`src/rtl/cmd_router_mc.sv`:
```
// Command router: decodes cmd_dev and steers each command to the local fx bus
// controller, to one remote transmit FIFO, or to all remote FIFOs at once.
// It also tracks local read responses with a timeout and counts dropped commands.
module cmd_router_mc #(
    parameter int         N_CH       = 4,
    parameter int         FIFO_DEPTH = 8,
    parameter logic [7:0] LOCAL_DEV  = 8'h00,
    parameter logic [7:0] DEV_BASE   = 8'h01,
    parameter int         RD_TIMEOUT = 255
) (
    input  logic              clk_sys,
    input  logic              rst,
    input  logic [7:0]        cmd_dev,
    input  logic [7:0]        cmd_mod,
    input  logic [7:0]        cmd_addr,
    input  logic [7:0]        cmd_data,
    input  logic              cmd_rd,
    input  logic              cmd_vld,
    output logic              cmd_rdy,
    output logic [7:0]        cmd_q,
    output logic              cmd_qvld,
    output logic              cmd_qerr,
    output logic [7:0]        cmdl_mod,
    output logic [7:0]        cmdl_addr,
    output logic [7:0]        cmdl_data,
    output logic              cmdl_wr,
    output logic              cmdl_rd,
    input  logic [7:0]        cmdl_q,
    input  logic              cmdl_qvld,
    output logic [8*N_CH-1:0] cmdr_dev,
    output logic [8*N_CH-1:0] cmdr_mod,
    output logic [8*N_CH-1:0] cmdr_addr,
    output logic [8*N_CH-1:0] cmdr_data,
    output logic [N_CH-1:0]   cmdr_vld,
    input  logic [N_CH-1:0]   cmdr_rdy,
    output logic [15:0]       drop_cnt
);

    localparam int              AW       = (FIFO_DEPTH > 1) ? $clog2(FIFO_DEPTH) : 1;
    localparam int              LW       = AW + 1;
    localparam logic [LW-1:0]   FULL_LVL = LW'(FIFO_DEPTH);
    localparam logic [15:0]     TO_LAST  = 16'(RD_TIMEOUT - 1);

    typedef enum logic [2:0] {L_IDLE, L_WR, L_RD, L_WAIT, L_RESP} lst_t;

    lst_t          lst_q, lst_d;
    logic [15:0]   wcnt_q, wcnt_d;
    logic [7:0]    resp_q_q, resp_q_d;
    logic          resp_err_q, resp_err_d;
    logic          ill_q;
    logic [15:0]   drop_q;
    logic [7:0]    lmod_q, laddr_q, ldata_q;

    logic [31:0]   mem_q  [N_CH][FIFO_DEPTH];
    logic [AW-1:0] wptr_q [N_CH];
    logic [AW-1:0] wptr_d [N_CH];
    logic [AW-1:0] rptr_q [N_CH];
    logic [AW-1:0] rptr_d [N_CH];
    logic [LW-1:0] lvl_q  [N_CH];
    logic [LW-1:0] lvl_d  [N_CH];

    logic [N_CH-1:0] push, pop;
    logic            any_full, acc, is_local, is_remote, is_bc, ill_rd, drop_ev;
    logic [8:0]      dev_off;
    logic [31:0]     entry;

    // Address decode of the command presented on this cycle
    always_comb begin
        any_full = 1'b0;
        for (int k = 0; k < N_CH; k++) begin
            if (lvl_q[k] == FULL_LVL) any_full = 1'b1;
        end
        cmd_rdy   = (lst_q == L_IDLE) && !any_full;
        acc       = cmd_vld && cmd_rdy;
        dev_off   = {1'b0, cmd_dev} - {1'b0, DEV_BASE};
        is_local  = (cmd_dev == LOCAL_DEV);
        is_remote = !is_local && (cmd_dev >= DEV_BASE) && (dev_off < 9'(N_CH));
        is_bc     = !is_local && !is_remote && (cmd_dev == 8'hFF);
        ill_rd    = acc && cmd_rd && (is_remote || is_bc);
        drop_ev   = acc && !is_local && (cmd_rd || !(is_remote || is_bc));
        entry     = {cmd_dev, cmd_mod, cmd_addr, cmd_data};
        push      = '0;
        for (int k = 0; k < N_CH; k++) begin
            push[k] = acc && !cmd_rd && (is_bc || (is_remote && dev_off == 9'(k)));
        end
    end

    // Local FSM next state and read-response capture
    always_comb begin
        lst_d      = lst_q;
        wcnt_d     = wcnt_q;
        resp_q_d   = resp_q_q;
        resp_err_d = resp_err_q;
        case (lst_q)
            L_IDLE: if (acc && is_local) lst_d = cmd_rd ? L_RD : L_WR;
            L_WR:   lst_d = L_IDLE;
            L_RD: begin
                lst_d  = L_WAIT;
                wcnt_d = '0;
            end
            L_WAIT: begin
                if (cmdl_qvld) begin
                    resp_q_d   = cmdl_q;
                    resp_err_d = 1'b0;
                    lst_d      = L_RESP;
                end else if (wcnt_q == TO_LAST) begin
                    resp_q_d   = 8'hEE;
                    resp_err_d = 1'b1;
                    lst_d      = L_RESP;
                end else begin
                    wcnt_d = wcnt_q + 16'd1;
                end
            end
            L_RESP:  lst_d = L_IDLE;
            default: lst_d = L_IDLE;
        endcase
    end

    // Local FSM, response, local bus and drop counter registers
    always_ff @(posedge clk_sys) begin
        if (rst) begin
            lst_q      <= L_IDLE;
            wcnt_q     <= '0;
            resp_q_q   <= '0;
            resp_err_q <= 1'b0;
            ill_q      <= 1'b0;
            drop_q     <= '0;
            lmod_q     <= '0;
            laddr_q    <= '0;
            ldata_q    <= '0;
        end else begin
            lst_q      <= lst_d;
            wcnt_q     <= wcnt_d;
            resp_q_q   <= resp_q_d;
            resp_err_q <= resp_err_d;
            ill_q      <= ill_rd;
            if (drop_ev && drop_q != 16'hFFFF) drop_q <= drop_q + 16'd1;
            if (acc && is_local) begin
                lmod_q  <= cmd_mod;
                laddr_q <= cmd_addr;
                ldata_q <= cmd_data;
            end
        end
    end

    // FIFO pointer and level next state; push and pop may coincide
    always_comb begin
        pop = '0;
        for (int k = 0; k < N_CH; k++) begin
            pop[k]    = (lvl_q[k] != '0) && cmdr_rdy[k];
            wptr_d[k] = push[k] ? wptr_q[k] + AW'(1) : wptr_q[k];
            rptr_d[k] = pop[k]  ? rptr_q[k] + AW'(1) : rptr_q[k];
            case ({push[k], pop[k]})
                2'b10:   lvl_d[k] = lvl_q[k] + LW'(1);
                2'b01:   lvl_d[k] = lvl_q[k] - LW'(1);
                default: lvl_d[k] = lvl_q[k];
            endcase
        end
    end

    // FIFO control registers; reset empties every channel
    always_ff @(posedge clk_sys) begin
        for (int k = 0; k < N_CH; k++) begin
            if (rst) begin
                wptr_q[k] <= '0;
                rptr_q[k] <= '0;
                lvl_q[k]  <= '0;
            end else begin
                wptr_q[k] <= wptr_d[k];
                rptr_q[k] <= rptr_d[k];
                lvl_q[k]  <= lvl_d[k];
            end
        end
    end

    // FIFO storage, written at the write pointer on push
    always_ff @(posedge clk_sys) begin
        for (int k = 0; k < N_CH; k++) begin
            if (push[k]) mem_q[k][wptr_q[k]] <= entry;
        end
    end

    // Output decode; remote heads read as zero while their FIFO is empty
    always_comb begin
        cmdr_dev  = '0;
        cmdr_mod  = '0;
        cmdr_addr = '0;
        cmdr_data = '0;
        cmdr_vld  = '0;
        for (int k = 0; k < N_CH; k++) begin
            cmdr_vld[k] = (lvl_q[k] != '0);
            if (cmdr_vld[k]) begin
                cmdr_dev[8*k +: 8]  = mem_q[k][rptr_q[k]][31:24];
                cmdr_mod[8*k +: 8]  = mem_q[k][rptr_q[k]][23:16];
                cmdr_addr[8*k +: 8] = mem_q[k][rptr_q[k]][15:8];
                cmdr_data[8*k +: 8] = mem_q[k][rptr_q[k]][7:0];
            end
        end
        cmd_qvld  = (lst_q == L_RESP) || ill_q;
        cmd_qerr  = ill_q || ((lst_q == L_RESP) && resp_err_q);
        cmd_q     = ill_q ? 8'hEE : ((lst_q == L_RESP) ? resp_q_q : 8'h00);
        cmdl_wr   = (lst_q == L_WR);
        cmdl_rd   = (lst_q == L_RD);
        cmdl_mod  = lmod_q;
        cmdl_addr = laddr_q;
        cmdl_data = ldata_q;
        drop_cnt  = drop_q;
    end

endmodule

```
`config.mk`:
```
export PLATFORM = asap7
export DESIGN_NAME = cmd_router_mc
export DESIGN_NICKNAME = d
export VERILOG_FILES = /design/src/rtl/cmd_router_mc.sv
export SDC_FILE = /design/constraint.sdc
export NUM_CORES = 1
export LEC_CHECK = 0
export BUFFER_PORTS_ARGS = -buffer_cell BUFx2_ASAP7_75t_R
export CAP_MARGIN = 5
export CORE_MARGIN = 1
export CORE_UTILIZATION = 44
export CORNER = TC
export DETAILED_ROUTE_END_ITERATION = 7
export PLACE_DENSITY = 0.67
export SLEW_MARGIN = 20
export SYNTH_ARGS = -nofsm -noshare
export SYNTH_HDL_FRONTEND = slang
export SYNTH_SLANG_ARGS = --single-unit
```
`constraint.sdc`:
```
# times in ps, capacitances in fF
create_clock -name clk_sys -period 810 [get_ports clk_sys]
set_input_delay 40.5 -clock clk_sys [delete_from_list [all_inputs] [get_ports clk_sys]]
set_output_delay 40.5 -clock clk_sys [all_outputs]
set_load 10 [all_outputs]
```
==> results of run 1 <==
cell usage after synthesis (45+ instances only):
master	instances
NAND2x1	1394
DFFHQNx1	1133
OA21x2	787
INVx1	656
OA211x2	553
BUFx2	431
OR3x1	302
OAI21x1	208
AND3x1	168
AO21x1	61
BUFx3	60
AND2x2	45
timing repair:
action,CTS,global route
hold buffers,82,0
endpoints found under the setup margin,0,0
hold endpoints to repair,89,0
area by class of cell:
class | instances | share of cell area [%]
Clock buffer | 93 | 3.164
Clock inverter | 20 | 0.3749
Inverter | 656 | 3.574
Multi-Input combinational cell | 3768 | 46.24
Sequential cell | 1133 | 41.06
Tap cell | 388 | 1.406
Timing Repair Buffer | 396 | 4.175
per-stage QoR:
stage	total power [mW]	worst slack [ps]	instances	cell area [um2]
floorplan	3.023	372.8	6095	776.2
global placement	3.299	268.6	6244	766.5
detailed placement	3.304	265.1	6246	766.7
CTS	4.548	134.6	6441	801.2
global route	4.647	189.9	6454	805.0
finish	4.537	214.4	6454	805.0
power groups by stage:
stage | registers (mW) | clock network, mW | logic [mW]
after floorplan | 1.80 | 0 | 1.23
after global routing | 1.76 | 1.34 | 1.55
after CTS | 1.78 | 1.29 | 1.48
after global placement | 1.84 | 0 | 1.46
after detailed placement | 1.84 | 0 | 1.47
final | 1.76 | 1.28 | 1.50
critical path: cells and delay by family, from the launching register on:
kind / cells / cell delay [ps]
buf+inv: 4 / 189
compound gates: 1 / 85
simple gates: 2 / 56
flops: 1 / 92
layout by cell type, fill, tap and decap left out, types with 7 or more instances in the layout:
master	instances
INVx3	10
BUFx4f	8
INVx1	651
AO221x1	11
AO21x1	61
NOR2x1	28
OR5x2	7
XNOR2x2	16
BUFx3	56
AOI211x1	7
BUFx16f	60
BUFx24	10
AND4x1	25
AND3x1	168
OA21x2	787
OR5x1	33
AOI21x1	33
DFFHQNx1	1125
BUFx2	324
BUFx6f	8
AND2x2	45
OR2x2	13
NAND2x1	1394
OA211x2	553
OR4x1	43
BUFx10	12
OAI21x1	208
OR3x1	302
registers in the layout, indices dropped and copies added, names as in the netlist:
register	count
cmdl_addr	8
ill_q	1
wcnt_q	16
resp_q_q	8
mem_q	1024
wptr_q	12
cmdl_mod	8
lst_q	3
drop_cnt	16
cmdl_data	8
rptr_q	12
resp_err_q	1
lvl_q	16
cells by family (layout without fill, tap and decap cells):
| family | after synthesis | count (layout) |
|---|---|---|
| and+or+nand+nor | 2075 | 2075 |
| xor gates and xnor gates | 16 | 16 |
| adders and majority gates | 5 | 5 |
| AOI/OAI and AO/OA | 1672 | 1672 |
| DFF | 1133 | 1133 |
| buffers and inverters | 1194 | 1165 |
routing by layer:
layer	global-route usage, %	vias up	routed length [um]
M1	-	20000	-
M4	1.769	283	1470
M5	1.310	2	315
M3	20.37	2535	8064
M2	25.79	29350	7060
M7	0	-	0
M6	0	0	1
worst max path at each step:
stage               depth (start not counted)    startpoint             to  slack, ps
floorplan                                  12    cmd_dev[3]    lvl_q[1][2]        373
global placement                            5  rptr_q[3][1]  cmdr_data[30]        269
detailed placement                         11    cmd_dev[3]    lvl_q[1][2]        265
CTS                                         5  rptr_q[3][1]  cmdr_data[30]        135
global route                                7  rptr_q[3][1]  cmdr_data[30]        190
finish                                      7  rptr_q[3][1]  cmdr_addr[25]        214
==> results_dict.tcl, run 1 <==
set metrics [dict create \
    crit_path_max_incr_delay_ps 92 \
    post-cts-setup-buffers 0 \
    rsz0062_at_grt "no" \
    worstHoldStart "cmd_addr[4]" \
    dieArea_mm2 0.001936 \
    cts_tree "built" \
    core_mm2 0.001756 \
    p_seq_share_pct 38.7 \
    yosys.area_share.simple_pct 23.88 \
    worst_setup_path_start_kind "flip-flop" \
    overflow 0 \
    p_sw_share_pct 37.25 \
    wl_per_cell_um 2.620 \
    syn_nets 6149 \
    synth_compound_area_share_pct 23.61 \
    peakVddDrop_mv 5.262 \
    criticalPathCategory "flip-flop to primary output" \
    max_freq_ghz 1.679 \
    fin_crit_ps 595.6 \
    fin_skew_ps 16.79 \
    syn_inst 6095 \
    initial_core_util_pct 44.21 \
    comb_power_share_pct 33.0 \
    synth_area_leaders "DFFHQNx1 43%, NAND2x1 16%, OA21x2 10%, OA211x2 8.3%, BUFx2 4.0%" \
    ys.flop_type "DFFHQNx1" \
    cts_buffer_depth 3 \
    viasPerCell 8.083 \
    crit_required_ps 770 \
    multi_input_area_um2 372.2 \
    yosysSeqAreaShare_pct 42.56 \
    utilization_pct 45.84 \
    setup_viol 0 \
    io_buffers 233 \
    tns_ps 0 \
    nFillCells 8517 \
    min_path_cells 2 \
    antenna_left 0 \
    ys_warn_count 1 \
    tightestPinTransition_ps 253.1 \
    r2r_cells 7 \
    area_growth_pct 3.702 \
    hold_viol_final 0 \
    fp.dieH_um 44.00 \
    grt_pass1_vias 45280 \
    seqCellArea_um2 330.6 \
    htree_num_levels 2 \
    clk_latency_ps 119 \
    clk_pin_slew_worst_paths_ps 22 \
    whs_endpoint "mem_q[0][140]" \
    synth_fa_ha_area_share_pct 0.1315 \
    whs_ps 4.353 \
    hpwl_um 10160 \
    p_leak_nw 850.2 \
    arrival_ps 555 \
    clkPwrFrac_pct 28.3 \
    synth_comb_area_leader "simple AND/OR/NAND/NOR gates" \
    syn_area_per_cell_um2 0.1274 \
    r2r_end "mem_q[1][175]" \
    power.internal_mw 2.846 \
    status "complete, no violations" \
    place.gp.congestion 0.5532 \
    ys_types 39 \
    dr_total_vias 52170 \
    diodes 0 \
    cts.sinks 1133 \
    cap_violations 0 \
    worst-path-max-fanout 64 \
    power.switching_mw 1.690 \
    grt_max_degree 156 \
    io_pins 234 \
    grt_pass1_wl_um 25410 \
    syn_area_um2 776.2 \
    synth-xor-area-share_pct 0.3306 \
    rows 155 \
    max-slew-margin-rel_pct 20.92 \
    drt-pass1-iter-count 4 \
    wl_um 16910 \
    yosysTopAreaCell "DFFHQNx1" \
    synth_seq_cells 1133 \
    cts-root-buf "BUFx8" \
    r2r_setup_slack_ps 264 \
    cts_resized 0 \
    fp.dieW_um 44.00 \
    async_flop_share_pct 0 \
    grtUsageTotal_pct 10.12 \
    end_kind "primary output" \
    hp-class "input port to flip-flop" \
    nNetsFinal 6069 \
    drt_iter0_drc 1082 \
    fin_crit_sh_pct 73.53 \
    drc 0 \
    slowest_stage "DFFHQNx2" \
    drv_slew 0 \
    power_density_mw_per_mm2 5636 \
    path_cells "BUFx12 > BUFx12f > INVx2 > OA211x2 > OR3x1 > AND3x1 > BUFx2" \
    worst_r2r_startpoint "lst_q[0]" \
    final_layout_size_suffix_gt1_share_pct 32.21 \
    cts_made_buffers 60 \
    synth_top_area_share_pct 42.56 \
]
Power figures use the tool's default switching activity.
==> run 2: changes to the inputs <==
PLACE_DENSITY = 0.7   (was 0.67)
clock period = 540 ps   (was 810 ps; I/O delays follow)
==> run 2 against run 1 <==
Sequential share of layout area fell by 0.20 points. Sequential power rose by 50%. Critical path depth did not move. Critical path type unchanged. Global-route usage fell by 0.097 points. Die area did not move. Non-clock buffer count rose by 62. Via count rose by 0.94%.
==> results_dict.tcl, run 2 (synthesis results as in run 1) <==
set metrics [dict create \
    grtUsageTotal_pct 10.02 \
    htree_num_levels 2 \
    min_path_cells 3 \
    drc 0 \
    cts_resized 0 \
    grt-busiest-layer "M2" \
    preCtsSetupSlack_ps 46.68 \
    wl_per_cell_um 2.595 \
    drt-pass1-iter-count 7 \
    grt_pass1_vias 45030 \
    io_buffers 233 \
    power.internal_mw 4.267 \
    cts_buffer_depth 3 \
    worstHoldStart "cmd_data[3]" \
    placedCellCount 6273 \
    worst-path-max-fanout 88 \
    grtUsagem3_pct 20.15 \
    fp.dieH_um 44.00 \
    cap_violations 0 \
    max_freq_ghz 1.895 \
    layout_setup_ws_ps 12.18 \
    arrival_ps 501 \
    wl_um 16900 \
    crit_required_ps 513 \
    place.gp.congestion 0.5619 \
    cts_made_buffers 60 \
    setup_viol 0 \
    grt_max_degree 207 \
    grt_util_m4_pct 2.041 \
    cts_tree "built" \
    hp-class "input port to flip-flop" \
    final_common_cell "NAND2x1" \
    power_density_mw_per_mm2 8405 \
    comb_power_share_pct 33.3 \
    rsz0062_at_grt "no" \
    utilization_pct 46.06 \
    cp-startpoint "rptr_q[0][0]" \
    area_growth_pct 4.204 \
    p_sw_share_pct 37.22 \
    r2r_end "mem_q[1][155]" \
    antenna_left 0 \
    dr_total_vias 52660 \
    clkPwrFrac_pct 27.9 \
    viasPerCell 8.084 \
    tightestPinTransition_ps 246.7 \
    power.switching_mw 2.530 \
    clk_pin_slew_worst_paths_ps 18 \
    peakVddDrop_mv 4.586 \
    p_total_mw 6.798 \
    largest_reg_flops 1024 \
    drv_slew 0 \
    io_pins 234 \
    final_cell_mix "1394 x NAND2x1, 1125 x DFFHQNx1, 787 x OA21x2" \
    clk_latency_ps 114 \
    core_mm2 0.001756 \
    cts.sinks 1133 \
    whs_ps 9.229 \
    whs_endpoint "mem_q[0][3]" \
    r2r_cells 9 \
    overflow 0 \
    fin_skew_ps 13.09 \
    hpwl_um 10370 \
    worst_r2r_startpoint "lst_q[2]" \
    grt_pass1_wl_um 25140 \
    fin_crit_sh_pct 97.75 \
    p_seq_share_pct 38.8 \
    hold_viol_final 0 \
    post-cts-setup-buffers 0 \
    final_layout_size_suffix_gt1_share_pct 32.88 \
    nNetsFinal 6131 \
    worst_setup_path_start_kind "flip-flop" \
    fp.dieW_um 44.00 \
    max-slew-margin-rel_pct 22.90 \
    tns_ps 0 \
    status "complete, no violations" \
    fin_crit_ps 527.8 \
    criticalPathCategory "flip-flop to primary output" \
    end_kind "primary output" \
    design_area_um2 808.9 \
    fin_cells 6514 \
    dieArea_mm2 0.001936 \
    initial_core_util_pct 44.21 \
    drt_iter0_drc 1006 \
    r2r_setup_slack_ps 58 \
    cts-root-buf "BUFx8" \
    grt_use_m2_pct 25.07 \
    rows 155 \
    diodes 0 \
    p_leak_nw 855.0 \
    dpl_cell_area_um2 771.0 \
]
[run 2: changes by cell type in the layout (fill, tap and decap cells not counted), sizes merged]
cell     change
BUF         +68
INV          -7
CKINVDC      -1
[run 2: worst max-delay path by stage]
stage / to / slack [ps] / depth (start not counted)
2_1_floorplan: lvl_q[1][2] / 109 / 13
3_3_place_gp: lvl_q[1][2] / 55 / 11
3_5_place_dp: lvl_q[1][2] / 47 / 11
4_1_cts: cmdr_dev[14] / 32 / 5
5_1_grt: cmdr_data[15] / 4 / 6
6_report: cmdr_addr[5] / 12 / 7
[run 2: power by group through the flow]
stage               registers (mW)  clock network, mW  logic [mW]
floorplan                     2.70                  0        1.84
detailed placement            2.73                  0        2.25
global placement              2.73                  0        2.25
CTS                           2.64               1.91        2.27
finish                        2.64               1.90        2.26
global route                  2.64               1.98        2.34
[run 2: per-layer routing]
metal  up-vias  wire [um]
M1       20130          -
M2       29440       6788
M3        2805       8083
M4         285       1650
M5           2        381
M6           0          0
M7           -          0
[run 2: layout make-up]
type | instances | area [um2]
Inverter | 656 | 28.77
Clock inverter | 12 | 2.100
Multi-Input combinational cell | 3768 | 372.2
Tap cell | 388 | 11.31
Sequential cell | 1133 | 330.6
Fill cell | 8323 | 947.1
Clock buffer | 99 | 25.65
Timing Repair Buffer | 458 | 38.24
[run 2: critical path, cell delays in order (launching register included)]
cell	delay (ps)
DFFHQNx3	76
BUFx24	37
BUFx24	54
NAND2x1	31
OA211x2	31
OR3x1	20
AND3x1	31
BUFx2	42
[run 2: what timing repair did]
item                                    4_1_cts  5_1_grt
hold buffers                                126        2
endpoints found under the setup margin        0       12
endpoints found under the hold margin       356        4
